==> config.mk <==
export PLATFORM = asap7
export DESIGN_NAME = digit_serial_adder
export DESIGN_NICKNAME = d
export VERILOG_FILES = /design/src/rtl/digit_serial_adder_pkg.sv /design/src/rtl/digit_serial_adder_rca_slice.sv /design/src/rtl/digit_serial_adder.sv
export SDC_FILE = /design/constraint.sdc
export NUM_CORES = 1
export LEC_CHECK = 0
export ABC_AREA = 1
export BUFFER_PORTS_ARGS = -buffer_cell BUFx2_ASAP7_75t_R
export CELL_PAD_IN_SITES_DETAIL_PLACEMENT = 2
export CELL_PAD_IN_SITES_GLOBAL_PLACEMENT = 2
export CORE_MARGIN = 1
export CORE_UTILIZATION = 42
export CORNER = BC
export DETAILED_ROUTE_END_ITERATION = 6
export PLACE_DENSITY = 0.86
export SYNTH_ARGS = -nofsm -noshare
export SYNTH_HDL_FRONTEND = slang
export SYNTH_SLANG_ARGS = --single-unit
==> constraint.sdc <==
# times in ps, capacitances in fF
create_clock -name CLK -period 490 [get_ports CLK]
set_input_delay 98 -clock CLK [delete_from_list [all_inputs] [get_ports CLK]]
set_output_delay 98 -clock CLK [all_outputs]
set_load 2 [all_outputs]
==> src/rtl/digit_serial_adder_pkg.sv <==
// Shared definitions for the digit-serial adder: FSM encoding, the full-adder cell
// and the elaboration-time parameter check.
package digit_serial_adder_pkg;

    typedef enum logic [1:0] {
        ST_IDLE = 2'd0,
        ST_RUN  = 2'd1,
        ST_DONE = 2'd2
    } state_t;

    // Returns {carry_out, sum}
    function automatic logic [1:0] full_add(input logic a, input logic b, input logic ci);
        return {(a & b) | (a & ci) | (b & ci), a ^ b ^ ci};
    endfunction

    function automatic bit digit_ok(input int width, input int digit);
        return (digit >= 1) && (digit <= width) && ((width % digit) == 0);
    endfunction

endpackage

==> src/rtl/digit_serial_adder_rca_slice.sv <==
// Combinational DIGIT-wide ripple-carry slice; also exposes the carry into its top bit
// so the caller can form signed overflow on the final digit.
module rca_slice
    import digit_serial_adder_pkg::*;
#(
    parameter int DIGIT = 2
) (
    input  logic [DIGIT-1:0] i_a,
    input  logic [DIGIT-1:0] i_b,
    input  logic             i_cin,
    output logic [DIGIT-1:0] o_sum,
    output logic             o_cout,
    output logic             o_c_msb
);

    logic [DIGIT:0] w_c;

    assign w_c[0] = i_cin;

    for (genvar g = 0; g < DIGIT; g++) begin : g_bit
        assign {w_c[g+1], o_sum[g]} = full_add(i_a[g], i_b[g], w_c[g]);
    end

    assign o_cout  = w_c[DIGIT];
    assign o_c_msb = w_c[DIGIT-1];

endmodule

==> src/rtl/digit_serial_adder.sv <==
// Multi-cycle adder/subtractor: DIGIT bits per clock with a registered carry,
// START/DONE handshake, results published only on completion.
module digit_serial_adder
    import digit_serial_adder_pkg::*;
#(
    parameter int WIDTH = 8,
    parameter int DIGIT = 2
) (
    input  logic             CLK,
    input  logic             RST_N,
    input  logic             START,
    input  logic [WIDTH-1:0] A,
    input  logic [WIDTH-1:0] B,
    input  logic             CIN,
    input  logic             SUB,
    output logic             BUSY,
    output logic             DONE,
    output logic [WIDTH-1:0] F,
    output logic             COUT,
    output logic             OVF
);

    localparam int N     = WIDTH / DIGIT;
    localparam int CNT_W = (N > 1) ? $clog2(N) : 1;
    localparam int IDX_W = (WIDTH > 1) ? $clog2(WIDTH) : 1;

    if (!digit_ok(WIDTH, DIGIT)) begin : g_param_check
        $error("digit_serial_adder: DIGIT must be >= 1 and divide WIDTH");
    end

    state_t            r_state;
    logic [WIDTH-1:0]  r_a;
    logic [WIDTH-1:0]  r_be;
    logic [WIDTH-1:0]  r_sum;
    logic              r_carry;
    logic [CNT_W-1:0]  r_cnt;

    logic [IDX_W-1:0]  w_base;
    logic [DIGIT-1:0]  w_sum;
    logic              w_cout;
    logic              w_c_msb;
    logic              w_last;
    logic [WIDTH-1:0]  w_full;

    assign w_base = IDX_W'(r_cnt) * IDX_W'(DIGIT);
    assign w_last = (r_cnt == CNT_W'(N - 1));

    rca_slice #(
        .DIGIT (DIGIT)
    ) u_slice (
        .i_a     (r_a[w_base +: DIGIT]),
        .i_b     (r_be[w_base +: DIGIT]),
        .i_cin   (r_carry),
        .o_sum   (w_sum),
        .o_cout  (w_cout),
        .o_c_msb (w_c_msb)
    );

    // Completed sum as it will look once the current slice is written back
    always_comb begin
        w_full                  = r_sum;
        w_full[w_base +: DIGIT] = w_sum;
    end

    always_ff @(posedge CLK or negedge RST_N) begin
        if (!RST_N) begin
            r_state <= ST_IDLE;
            r_a     <= '0;
            r_be    <= '0;
            r_sum   <= '0;
            r_carry <= 1'b0;
            r_cnt   <= '0;
            BUSY    <= 1'b0;
            DONE    <= 1'b0;
            F       <= '0;
            COUT    <= 1'b0;
            OVF     <= 1'b0;
        end else begin
            case (r_state)
                ST_IDLE, ST_DONE: begin
                    DONE <= 1'b0;
                    if (START) begin
                        r_a     <= A;
                        r_be    <= SUB ? ~B : B;
                        r_carry <= SUB ^ CIN;
                        r_cnt   <= '0;
                        BUSY    <= 1'b1;
                        r_state <= ST_RUN;
                    end else begin
                        r_state <= ST_IDLE;
                    end
                end
                ST_RUN: begin
                    r_sum[w_base +: DIGIT] <= w_sum;
                    r_carry                <= w_cout;
                    r_cnt                  <= r_cnt + 1'b1;
                    if (w_last) begin
                        F       <= w_full;
                        COUT    <= w_cout;
                        OVF     <= w_cout ^ w_c_msb;
                        BUSY    <= 1'b0;
                        DONE    <= 1'b1;
                        r_cnt   <= '0;
                        r_state <= ST_DONE;
                    end
                end
                default: r_state <= ST_IDLE;
            endcase
        end
    end

endmodule

; ---- Word level (Yosys, flattened, before mapping)
; Cells that the tools add are included.
[classes]
n_addsub = 2
n_mul = 0
n_div = 0
order_cmp = 0
eq_ne = 5
shift = 4
muxes = 15
bitwise_logic = 17
n_reduce_logical = 8
[ops]
columns = cell, n
row1 = $shiftx 8x4->2, 2
row2 = $bwmux 8, 1
row3 = $mux 8, 1
row4 = $not 8->8, 1
row5 = $pmux 2 s2, 2
row6 = $reduce_and 2->1, 4
row7 = $shift 2x5->8 const A, 1
row8 = $shiftx 2x5->8, 1
row9 = $and 1x1->1, 6
row10 = $mux 2, 3
row11 = $pmux 1 s2, 3
row12 = $xor 1x1->1, 6
row13 = $mux 1, 5
row14 = $neg 3->5, 1
row15 = $eq 2x2->1 const B, 2
row16 = $ne 2x2->1 const B, 2
row17 = $or 1x1->1, 4
row18 = $reduce_and 3->1, 1
row19 = $add 2x1->2 const B, 1
row20 = $eq 2x1->1 const B, 1
row21 = $logic_not 2->1, 1
row22 = $reduce_bool 2->1, 1
row23 = $reduce_or 2->1, 1
[word_totals]
ff_bits = 41
latch_bits = 0
mem_bits_rw = 0
mem_bits_ro = 0
input_bits = 21
out_inout_bits = 12
wordCells = 62
n_memories = 0

; ---- Longest topological paths before layout
; Gate-level depths: netlist of run 1.
[logic_depth]
ltp_word = 8
mapped_depth = 11
ltp_nobuf = 10

; ---- Modules after synthesis
; From an unflattened synthesis of run 1, not the netlist that was laid out.
[hier_totals]
cells_unflattened = 214
hier_area_um2 = 31.726
[by_module_without_submodules]
columns = module, n_inst, cells_per_inst, area_each_um2, seq_area_each_um2
row1 = digit_serial_adder, 1, 208, 31.026, 14.784
row2 = rca_slice, 1, 6, 0.700, 0.000

; ---- Worst setup path after synthesis of run 1
; Ideal clock, no wire load.
[synth_timing]
path_type = reg2reg
start = register r_cnt[1]
end = register r_sum[3]
setup_ps = 15.2
t_arrival_ps = 273.9
required_ps = 474.8
slack_ps = 200.8
stages_incl_launch_ff = 12
path_buffers = 1
synth_period_minus_slack_ps = 289.2
path_cell_list = DFFASRHQNx1 -> BUFx12f -> INVx1 -> NOR2x1 -> AOI22x1 -> NAND2x1 -> FAx1 -> INVx1 -> FAx1 -> INVx1 -> OAI21x1 -> AOI21x1
[synth_between]
elab_chain_len = 7
word_cells_on_any_way = 15
cone_classes = add/sub (1) / shift (4) / mux (1) / bitwise (9)
[synth_rtl]
columns = item, line
row1 = from (decl), digit_serial_adder.sv:36  ; logic [CNT_W-1:0] r_cnt;
row2 = from (signal assigned), digit_serial_adder.sv:96  ; r_cnt <= r_cnt + 1'b1;
row3 = $shiftx 8x4->2 (on tied branches), "digit_serial_adder.sv:51, digit_serial_adder.sv:52"
row4 = $and 1x1->1, digit_serial_adder_pkg.sv:13  ; return {(a & b) | (a & ci) | (b & ci), a ^ b ^ ci};
row5 = $or 1x1->1 (2 in series), digit_serial_adder_pkg.sv:13
row6 = $xor 1x1->1, digit_serial_adder_pkg.sv:13
row7 = $shiftx 2x5->8, digit_serial_adder.sv:94  ; r_sum[w_base +: DIGIT] <= w_sum;
row8 = $bwmux 8 *, digit_serial_adder.sv:94
row9 = "to (signal, indexed assignment)", digit_serial_adder.sv:94
row10 = to (decl), digit_serial_adder.sv:34  ; logic [WIDTH-1:0] r_sum;
; Every way passes the cells marked *; elsewhere a longest branch is shown, timed or not.
; A chain may end at the register's enable or synchronous reset.

; ---- Final worst setup path of run 1
[layout_timing]
start = register r_cnt[0]
end = register F[3]
[layout_between]
elab_chain_len = 7
word_cells_on_any_way = 17
cone_classes = add/sub (1) / eq/ne (1) / shift (4) / mux (1) / bitwise (9) / reduce/logical (1)
[layout_rtl]
columns = item, line
row1 = $shiftx 8x4->2 (on tied branches), "digit_serial_adder.sv:51, digit_serial_adder.sv:52"
row2 = $and 1x1->1, digit_serial_adder_pkg.sv:13
row3 = $or 1x1->1 (2 in series), digit_serial_adder_pkg.sv:13
row4 = $xor 1x1->1, digit_serial_adder_pkg.sv:13
row5 = $shiftx 2x5->8, digit_serial_adder.sv:62  ; w_full[w_base +: DIGIT] = w_sum;
row6 = $bwmux 8, digit_serial_adder.sv:62
row7 = to (signal assigned), digit_serial_adder.sv:98  ; F <= w_full;
row8 = to (decl), digit_serial_adder.sv:18  ; output logic [WIDTH-1:0] F,
; Several ways; a longest one is shown, not always the timed one.

==> reports/results.txt, run 1 <==
outcome: complete, no violations
worst vdd ir: 0.00342 V
vias per inst: 5.59
Initial Utilization: 42.8%
Tcrit/Tclk final: 72.1%
share of cells above drive strength 1: 28.3%
CTS Buffer Depth: 2
worst hold slack: 48.3 ps
crit start category: flip-flop
count leader, synth: DFFASRHQNx1
synthesis warning total: 1
Crit Path Max Fanout: 10
Post-CTS Hold Fix Bufs: 0
Total Neg Setup Slack: 0 ps
number of post-CTS setup repair buffers: 0
worst path required time: 515 ps
vias after detailed routing: 1956
Pwr per Cell Area: 20400 nW/um2
DP HPWL: 445 um
leakage dissipation: 17.8 nW
asr flop ratio synth: 100%
nets: 308
CP Class: flip-flop to flip-flop
most frequent cells after synthesis: DFFASRHQNx1, INVx1, NAND2x1
Clock Root Buffer: BUFx2
wire length of the first global-routing pass: 984 um
M2 Usage GRT: 15.2%
crit-path max cell delay: 80 ps
total CTS buffers: 5
Synth Flop Type: DFFASRHQNx1
worst r2r src: r_cnt[0]
worst r2r path cells: 10
P&R area growth vs syn: 16.6%
Residual DRC: 0
Die ar.: 116 um2
post-cts sizing count: 0
Mean Syn Cell Area: 0.148 um2
core area: 75.1 um2
RD Place Congestion: 0.538
DR pass1 iterations: 3
critical path arrival: 379 ps
std cell rows: 32
final hold vios: 0
area of the multi-input gates: 14.3 um2
crit path from: r_cnt[0]
CP Cell Sequence: INVx1, NOR2x1, AOI22x1, NAND2x1, FAx1, INVx1, FAx1, INVx1, OAI21x1, OAI21x1
DR iter-0 viols: 48
Final Setup Violations: 0
CP dominant cell by count: INVx1
Worst-Margin Slew: 133 ps
CP Capture Type: flip-flop
GR peak layer: M2
Die Ht: 10.8 um
fin crit period: 353 ps
top cell type's share of synthesized area: 45.9%
total wire length: 579 um
routing usage on M4: 2.33%
Distinct cells, synth: 24
Yosys top cell by area: DFFASRHQNx1
slowest CP cell: DFFASRHQNx1
clk slew on worst S/H paths: 26 ps
number of global-route vias before repair: 2076
TritonCTS clock tree: built
Clock Latency Late Sink: 40 ps
end of the critical path: F[3]
GRT Total Usage: 6.88%
GRT Residual Overflow: 0
port bufs: 32
max cap viols: 0
post-synthesis sequential area ratio: 45.9%
GR Layer Usage M3: 13.8%
Slew Viols, Final: 0
wire per inst: 1.65 um
mapped cell area: 32.2 um2
# clock sinks: 39
# diodes: 0
I/O Pins: 33
Worst Hold Class: flip-flop to flip-flop
maximum clock frequency: 2.83 GHz
Final Skew: 4.17 ps
Layout fillers: 508
synthesis-stage register bit count: 39
Horiz. Die Dim: 10.8 um
largest net degree at the start of global routing: 40
setup slack, reg-to-reg: 137 ps
RSZ-0062 raised after global routing: false
Routed Antenna Nets: 0
reg2reg end: F[3]
H-tree depth: 2
Relative slew margins: 58.4%
FF/Latch Area: 14.8 um2
Post-Synthesis Cells: 217
largest cells by area after synthesis: DFFASRHQNx1, NAND2x1, OAI21x1, AO21x1, INVx1
[critical path: cells and delay by family (launching register included)]
kind | cells | cell delay, ps
compound gates | 3 | 45
fa+ha+maj | 2 | 80
buf+inv | 3 | 88
flops | 1 | 80
simple gates | 2 | 43
[area by class of cell]
cell class,count,share of cell area (%)
clock buffers,8,2.10
inverters,39,4.70
multi-input cells,129,38.1
flip-flops and latches,39,39.4
well taps,64,4.97
tie cells,39,4.55
repair buffers,32,6.22
[cell families after synthesis]
logic type | share of synthesized area (%)
and+or+nand+nor | 21.1
AOI/OAI and AO/OA | 17.1
buffers and inverters | 9.52
DFF | 45.9
xor gates and xnor gates | 4.98
adders and majority gates | 1.27
other | 0.136
[worst min path at each step]
stage                       from  slack, ps     end  cells past startpoint
after floorplan           r_a[2]         48  r_a[2]                      2
after global placement      DONE         48    DONE                      2
after detailed placement    DONE         48    DONE                      2
after CTS                   DONE         49    DONE                      2
after global routing        DONE         50    DONE                      2
final                       DONE         48    DONE                      2
[power breakdown]
part	switching, mW	total, mW	internal, mW
combinational	0.276	0.446	0.170
clock	0.0389	0.0736	0.0347
sequential	0.0426	0.246	0.203
[cells in the final DEF (no fill, tap or decap)]
cell         netlist  layout
TIEHIx1            1      39
AND2x2            15      15
AOI21x1            6       6
XNOR2x2            1       1
AO21x2             1       1
NOR2x1             6       6
INVx1             35      35
AOI22x1            8       8
NAND2x2            3       3
XOR2x2             9       9
OR3x4              1       1
NOR2x2             7       7
DFFASRHQNx1       39      39
OAI21x1           16      16
INVx2              4       4
BUFx2              1      38
NAND3x1            4       4
AO21x1            19      19
BUFx8              0       2
AND3x1             8       8
NAND2x1           23      23
FAx1               2       2
[registers in the layout, indices dropped and copies added (netlist names)]
register and flops:
F 8, r_state 2, COUT 1, r_carry 1, r_a 8, r_be 8, OVF 1, BUSY 1
r_sum 6, r_cnt 2, DONE 1
[per-stage QoR]
stage               instance area, um2  power [mW]  util, %  setup slack [ps]  std cells
CTS                               37.5       0.773     50.0               133        350
detailed placement                36.7       0.700     48.9               140        342
global route                      37.5       0.799     50.0               117        350
floorplan                         33.8       0.656        -               201        255
global placement                  36.7       0.693     48.9               147        342
finish                            37.5       0.765     50.0               137        350
[per-layer routing]
layer	part of all wire (%)	wire length [um]	vias to the layer above
M7	0	0	-
M6	0	0	0
M5	3.6	21	0
M3	50	290	67
M4	6.4	37	24
M2	40	230	1100
M1	-	-	765
Power figures use the tool's default switching activity.
==> run 2, diff against run 1 <==
CORE_UTILIZATION = 39   (was 42)
PLACE_DENSITY = 0.81   (was 0.86)
clock period = 350 ps   (was 490 ps; I/O delays follow)
==> reports/results.txt, run 2 (synthesis results as in run 1) <==
Die Ht: 11.1 um
Total Neg Setup Slack: 0 ps
number of global-route vias before repair: 2089
Relative slew margins: 57.8%
Initial Utilization: 40.0%
CP bufs+invs: 3
Final Skew: 3.68 ps
nets: 311
vias per inst: 5.72
CP Capture Type: flip-flop
max cap viols: 0
Pwr per Cell Area: 28600 nW/um2
share of cells above drive strength 1: 28.8%
power share of the combinational group: 60.0%
Int Power: 581 uW
worst vdd ir: 0.00582 V
Clock power frac: 9.6%
Worst Hold Class: flip-flop to flip-flop
Regs by FF count: F x8, r_a x8, r_be x8
Crit Path Max Fanout: 5
crit-path max cell delay: 61 ps
fin crit period: 297 ps
RSZ-0062 raised after global routing: false
CP dominant cell by count: INVx1
final hold vios: 0
Routed Antenna Nets: 0
Worst-Margin Slew: 135 ps
Die ar.: 123 um2
outcome: complete, no violations
maximum clock frequency: 3.37 GHz
GRT Total Usage: 6.38%
GRT Residual Overflow: 0
Tcrit/Tclk final: 84.9%
worst slack at placement: 52.4 ps
crit start category: flip-flop
net load switching power: 503 uW
I/O Pins: 33
critical path arrival: 323 ps
worst path required time: 376 ps
total CTS buffers: 5
RD Place Congestion: 0.522
Tot Pwr: 1.08 mW
largest net degree at the start of global routing: 40
switching portion of total power: 46.4%
clk slew on worst S/H paths: 25 ps
core area: 80.4 um2
wire per inst: 1.69 um
leakage dissipation: 18.1 nW
setup ws final: 53.0 ps
Seq pwr share: 30.4%
TritonCTS clock tree: built
# diodes: 0
P&R area growth vs syn: 17.6%
total wire length: 599 um
cell family with the largest share of critical-path delay: adder cells
Clock Root Buffer: BUFx2
Final Setup Violations: 0
Horiz. Die Dim: 11.1 um
H-tree depth: 2
Residual DRC: 0
slowest CP cell: DFFASRHQNx1
CTS Buffer Depth: 2
CP Class: flip-flop to flip-flop
CP Cell Sequence: INVx1, NOR2x1, AOI22x1, NAND2x1, FAx1, INVx1, FAx1, INVx1, NOR2x2, NOR2x2
wire length of the first global-routing pass: 999 um
DR pass1 iterations: 4
Slew Viols, Final: 0
DP HPWL: 455 um
post-cts sizing count: 0
most frequent cells in the layout: DFFASRHQNx1, TIEHIx1, BUFx2, INVx1, NAND2x1
DR iter-0 viols: 33
port bufs: 32
std cell rows: 33
# clock sinks: 39
Clock Latency Late Sink: 39 ps
vias after detailed routing: 2024
Post-CTS Hold Fix Bufs: 0
number of post-CTS setup repair buffers: 0
run 2: cell count changes in the layout (fill, tap and decap cells not counted):
cell    before  now
BUFx12       0    1
BUFx3        0    3
BUFx8        2    1
BUFx2       38   37
run 2: final timing paths:
path,from,endpoint,slack (ps),cells past startpoint
worst max-delay path,r_cnt[0],F[7],53,10
worst min-delay path,r_a[5],r_a[5],50,2
worst max register to register,r_cnt[0],F[7],53,10
worst min register to register,r_a[5],r_a[5],50,2
max in group asynchronous,RST_N,r_sum[4],270,1
min in group asynchronous,RST_N,r_a[2],51,1
run 2: cell type report:
| type | instances | area [um2] |
|---|---|---|
| repair buffers | 35 | 2.60 |
| inverters | 39 | 1.76 |
| fillers | 544 | 42.5 |
| tie cells | 39 | 1.71 |
| well taps | 66 | 1.92 |
| multi-input cells | 129 | 14.3 |
| clock buffers | 7 | 0.773 |
| flip-flops and latches | 39 | 14.8 |
run 2: worst min-delay path, delay by kind of cell (launching register included):
kind	cells	cell delay (ps)
DFF	1	40
AOI/OAI and AO/OA	1	16
buffers and inverters	1	9
run 2: metrics by stage:
step / cell area (um2) / utilization [%] / cells / hold WS, ps
2_1_floorplan: 33.8 / - / 255 / 48.0
3_3_place_gp: 37.1 / 46.1 / 347 / 47.8
3_5_place_dp: 37.1 / 46.1 / 347 / 49.4
4_1_cts: 37.8 / 47.1 / 354 / 50.1
5_1_grt: 37.8 / 47.1 / 354 / 48.0
6_report: 37.8 / 47.1 / 354 / 50.5
run 2: routing by layer:
layer	up-vias	routed length, um	GRT usage [%]
M5	0	22	2.08
M6	0	0	0
M3	73	297	12.6
M4	24	30	1.74
M2	1157	248	14.7
M1	770	-	-
M7	-	0	0
run 2: power groups by stage:
stage	clock network, mW	registers [mW]	logic (mW)
6_report	0.104	0.329	0.650
4_1_cts	0.107	0.331	0.658
3_5_place_dp	0	0.336	0.654
5_1_grt	0.112	0.335	0.686
2_1_floorplan	0	0.321	0.597
3_3_place_gp	0	0.334	0.646
==> run 3, diff against run 2 <==
CORE_UTILIZATION = 35   (was 39)
PLACE_DENSITY = 0.76   (was 0.81)
clock period = 255 ps   (was 350 ps; I/O delays follow)
==> reports/results.txt, run 3 (synthesis results as in run 1) <==
outcome: complete, no violations
total wire length: 590 um
most frequent cells in the layout: DFFASRHQNx1, TIEHIx1, BUFx2, INVx1, NAND2x1
Routed Antenna Nets: 0
worst vdd ir: 0.00982 V
vias after detailed routing: 2034
Post-CTS Hold Fix Bufs: 0
largest net degree at the start of global routing: 40
fin crit period: 249 ps
share of cells above drive strength 1: 34.4%
M4 WL: 19 um
Worst-Margin Slew: 137 ps
Tcrit/Tclk final: 97.6%
# clock sinks: 39
# diodes: 0
std cell rows: 35
Crit Path Max Fanout: 5
Die Ht: 11.6 um
final hold vios: 0
setup ws final: 6.00 ps
RD Place Congestion: 0.500
wire length of the first global-routing pass: 1.01 mm
Final Skew: 3.09 ps
CP Class: flip-flop to flip-flop
wire per inst: 1.57 um
Layout fillers: 602
Post-Route Utilization: 44.1%
slowest CP cell: DFFASRHQNx1
CP Cell Sequence: BUFx6f, INVx8, NOR2x2, AOI22x1, NAND2x1, FAx1, INVx1, FAx1, BUFx3, INVx2, OAI21x1, OAI21x1
Slew Viols, Final: 0
DR iter-0 viols: 19
Final Setup Violations: 0
worst path required time: 280 ps
vias per inst: 5.42
crit start category: flip-flop
I/O Pins: 33
Initial Utilization: 35.6%
RSZ-0062 raised after global routing: true
number of global-route vias before repair: 2197
crit-path max cell delay: 46 ps
Horiz. Die Dim: 11.6 um
FF/Latch Area: 14.8 um2
TritonCTS clock tree: built
clk slew on worst S/H paths: 25 ps
DR pass1 iterations: 3
port bufs: 32
setup slack, reg-to-reg: 6 ps
leakage dissipation: 19.7 nW
WL M2: 238 um
nets: 327
Residual DRC: 0
P&R area growth vs syn: 23.8%
WL M3: 307 um
area of the multi-input gates: 14.5 um2
core area: 90.3 um2
Clock Latency Late Sink: 39 ps
max cap viols: 0
worst slack at placement: 0.873 ps
DP HPWL: 468 um
CP Capture Type: flip-flop
area post-placement: 39.0 um2
critical path arrival: 274 ps
H-tree depth: 2
GRT Total Usage: 5.81%
worst r2r path cells: 12
Regs by FF count: F x8, r_a x8, r_be x8
Pwr per Cell Area: 40400 nW/um2
total CTS buffers: 5
GRT Residual Overflow: 0
CTS Buffer Depth: 2
Final Instance Area: 39.8 um2
Tot Pwr: 1.61 mW
Relative slew margins: 57.0%
Clock Root Buffer: BUFx2
Worst Hold Class: input pin to async pin
maximum clock frequency: 4.02 GHz
Die ar.: 134 um2
[run 3: cell count changes in the layout (fill, tap and decap cells not counted), moves of 2 or more]
cell / delta
BUFx3: +14
INVx1: -3
BUFx6f: +2
NOR2x1: -2
NOR2x2: +2
[run 3: per-layer routing]
metal	up-vias	track usage [%]	share of wire (%)
M1	803	-	-
M6	0	0	0
M2	1144	12.4	40
M3	57	12.5	52
M4	30	1.10	3.2
M5	0	2.31	4.1
M7	-	0	0
[run 3: final timing paths]
| check | start | endpoint |
|---|---|---|
| setup / recovery | r_cnt[1] | F[5] |
| hold / removal | RST_N | OVF |
| setup reg to reg | r_cnt[1] | F[5] |
| hold reg to reg | DONE | DONE |
| max in group asynchronous | RST_N | r_sum[2] |
| min in group CLK | A[1] | r_a[1] |
[run 3: area by class of cell]
cell class	count	share of cell area, %
Sequential cell	39	37.1
Timing Repair Buffer	51	10.3
Multi-Input combinational cell	129	36.3
Clock buffer	8	1.98
Inverter	39	4.90
Tap cell	70	5.12
Tie cell	39	4.28
[run 3: where the power goes]
group	internal [mW]	switching [mW]	total [mW]
combinational	0.429	0.606	1.03
clock	0.0666	0.0742	0.141
sequential	0.391	0.0454	0.436
total	0.886	0.726	1.61
[run 3: stage by stage]
stage,cells,hold WS (ps),setup TNS (ps)
final,375,29.7,0
after global routing,375,30.0,-42.7
after CTS,374,30.7,0
after detailed placement,366,48.1,0
after global placement,366,47.8,0
after floorplan,255,34.1,-10.7
[run 3: worst max-delay path: cells and delay by family, from the launching register on]
kind                     cells  cell delay [ps]
AO/OA/AOI/OAI                3               36
adder cells (fa/ha/maj)      2               58
buffers and inverters        5               70
flip-flops                   1               46
AND/OR/NAND/NOR              2               22
[run 3: repair_timing]
| item | CTS | global route |
|---|---|---|
| setup endpoints to repair | 5 | 7 |
| setup buffers | 0 | 1 |
| gates resized for setup | 1 | 0 |
| pin swaps | 1 | 6 |
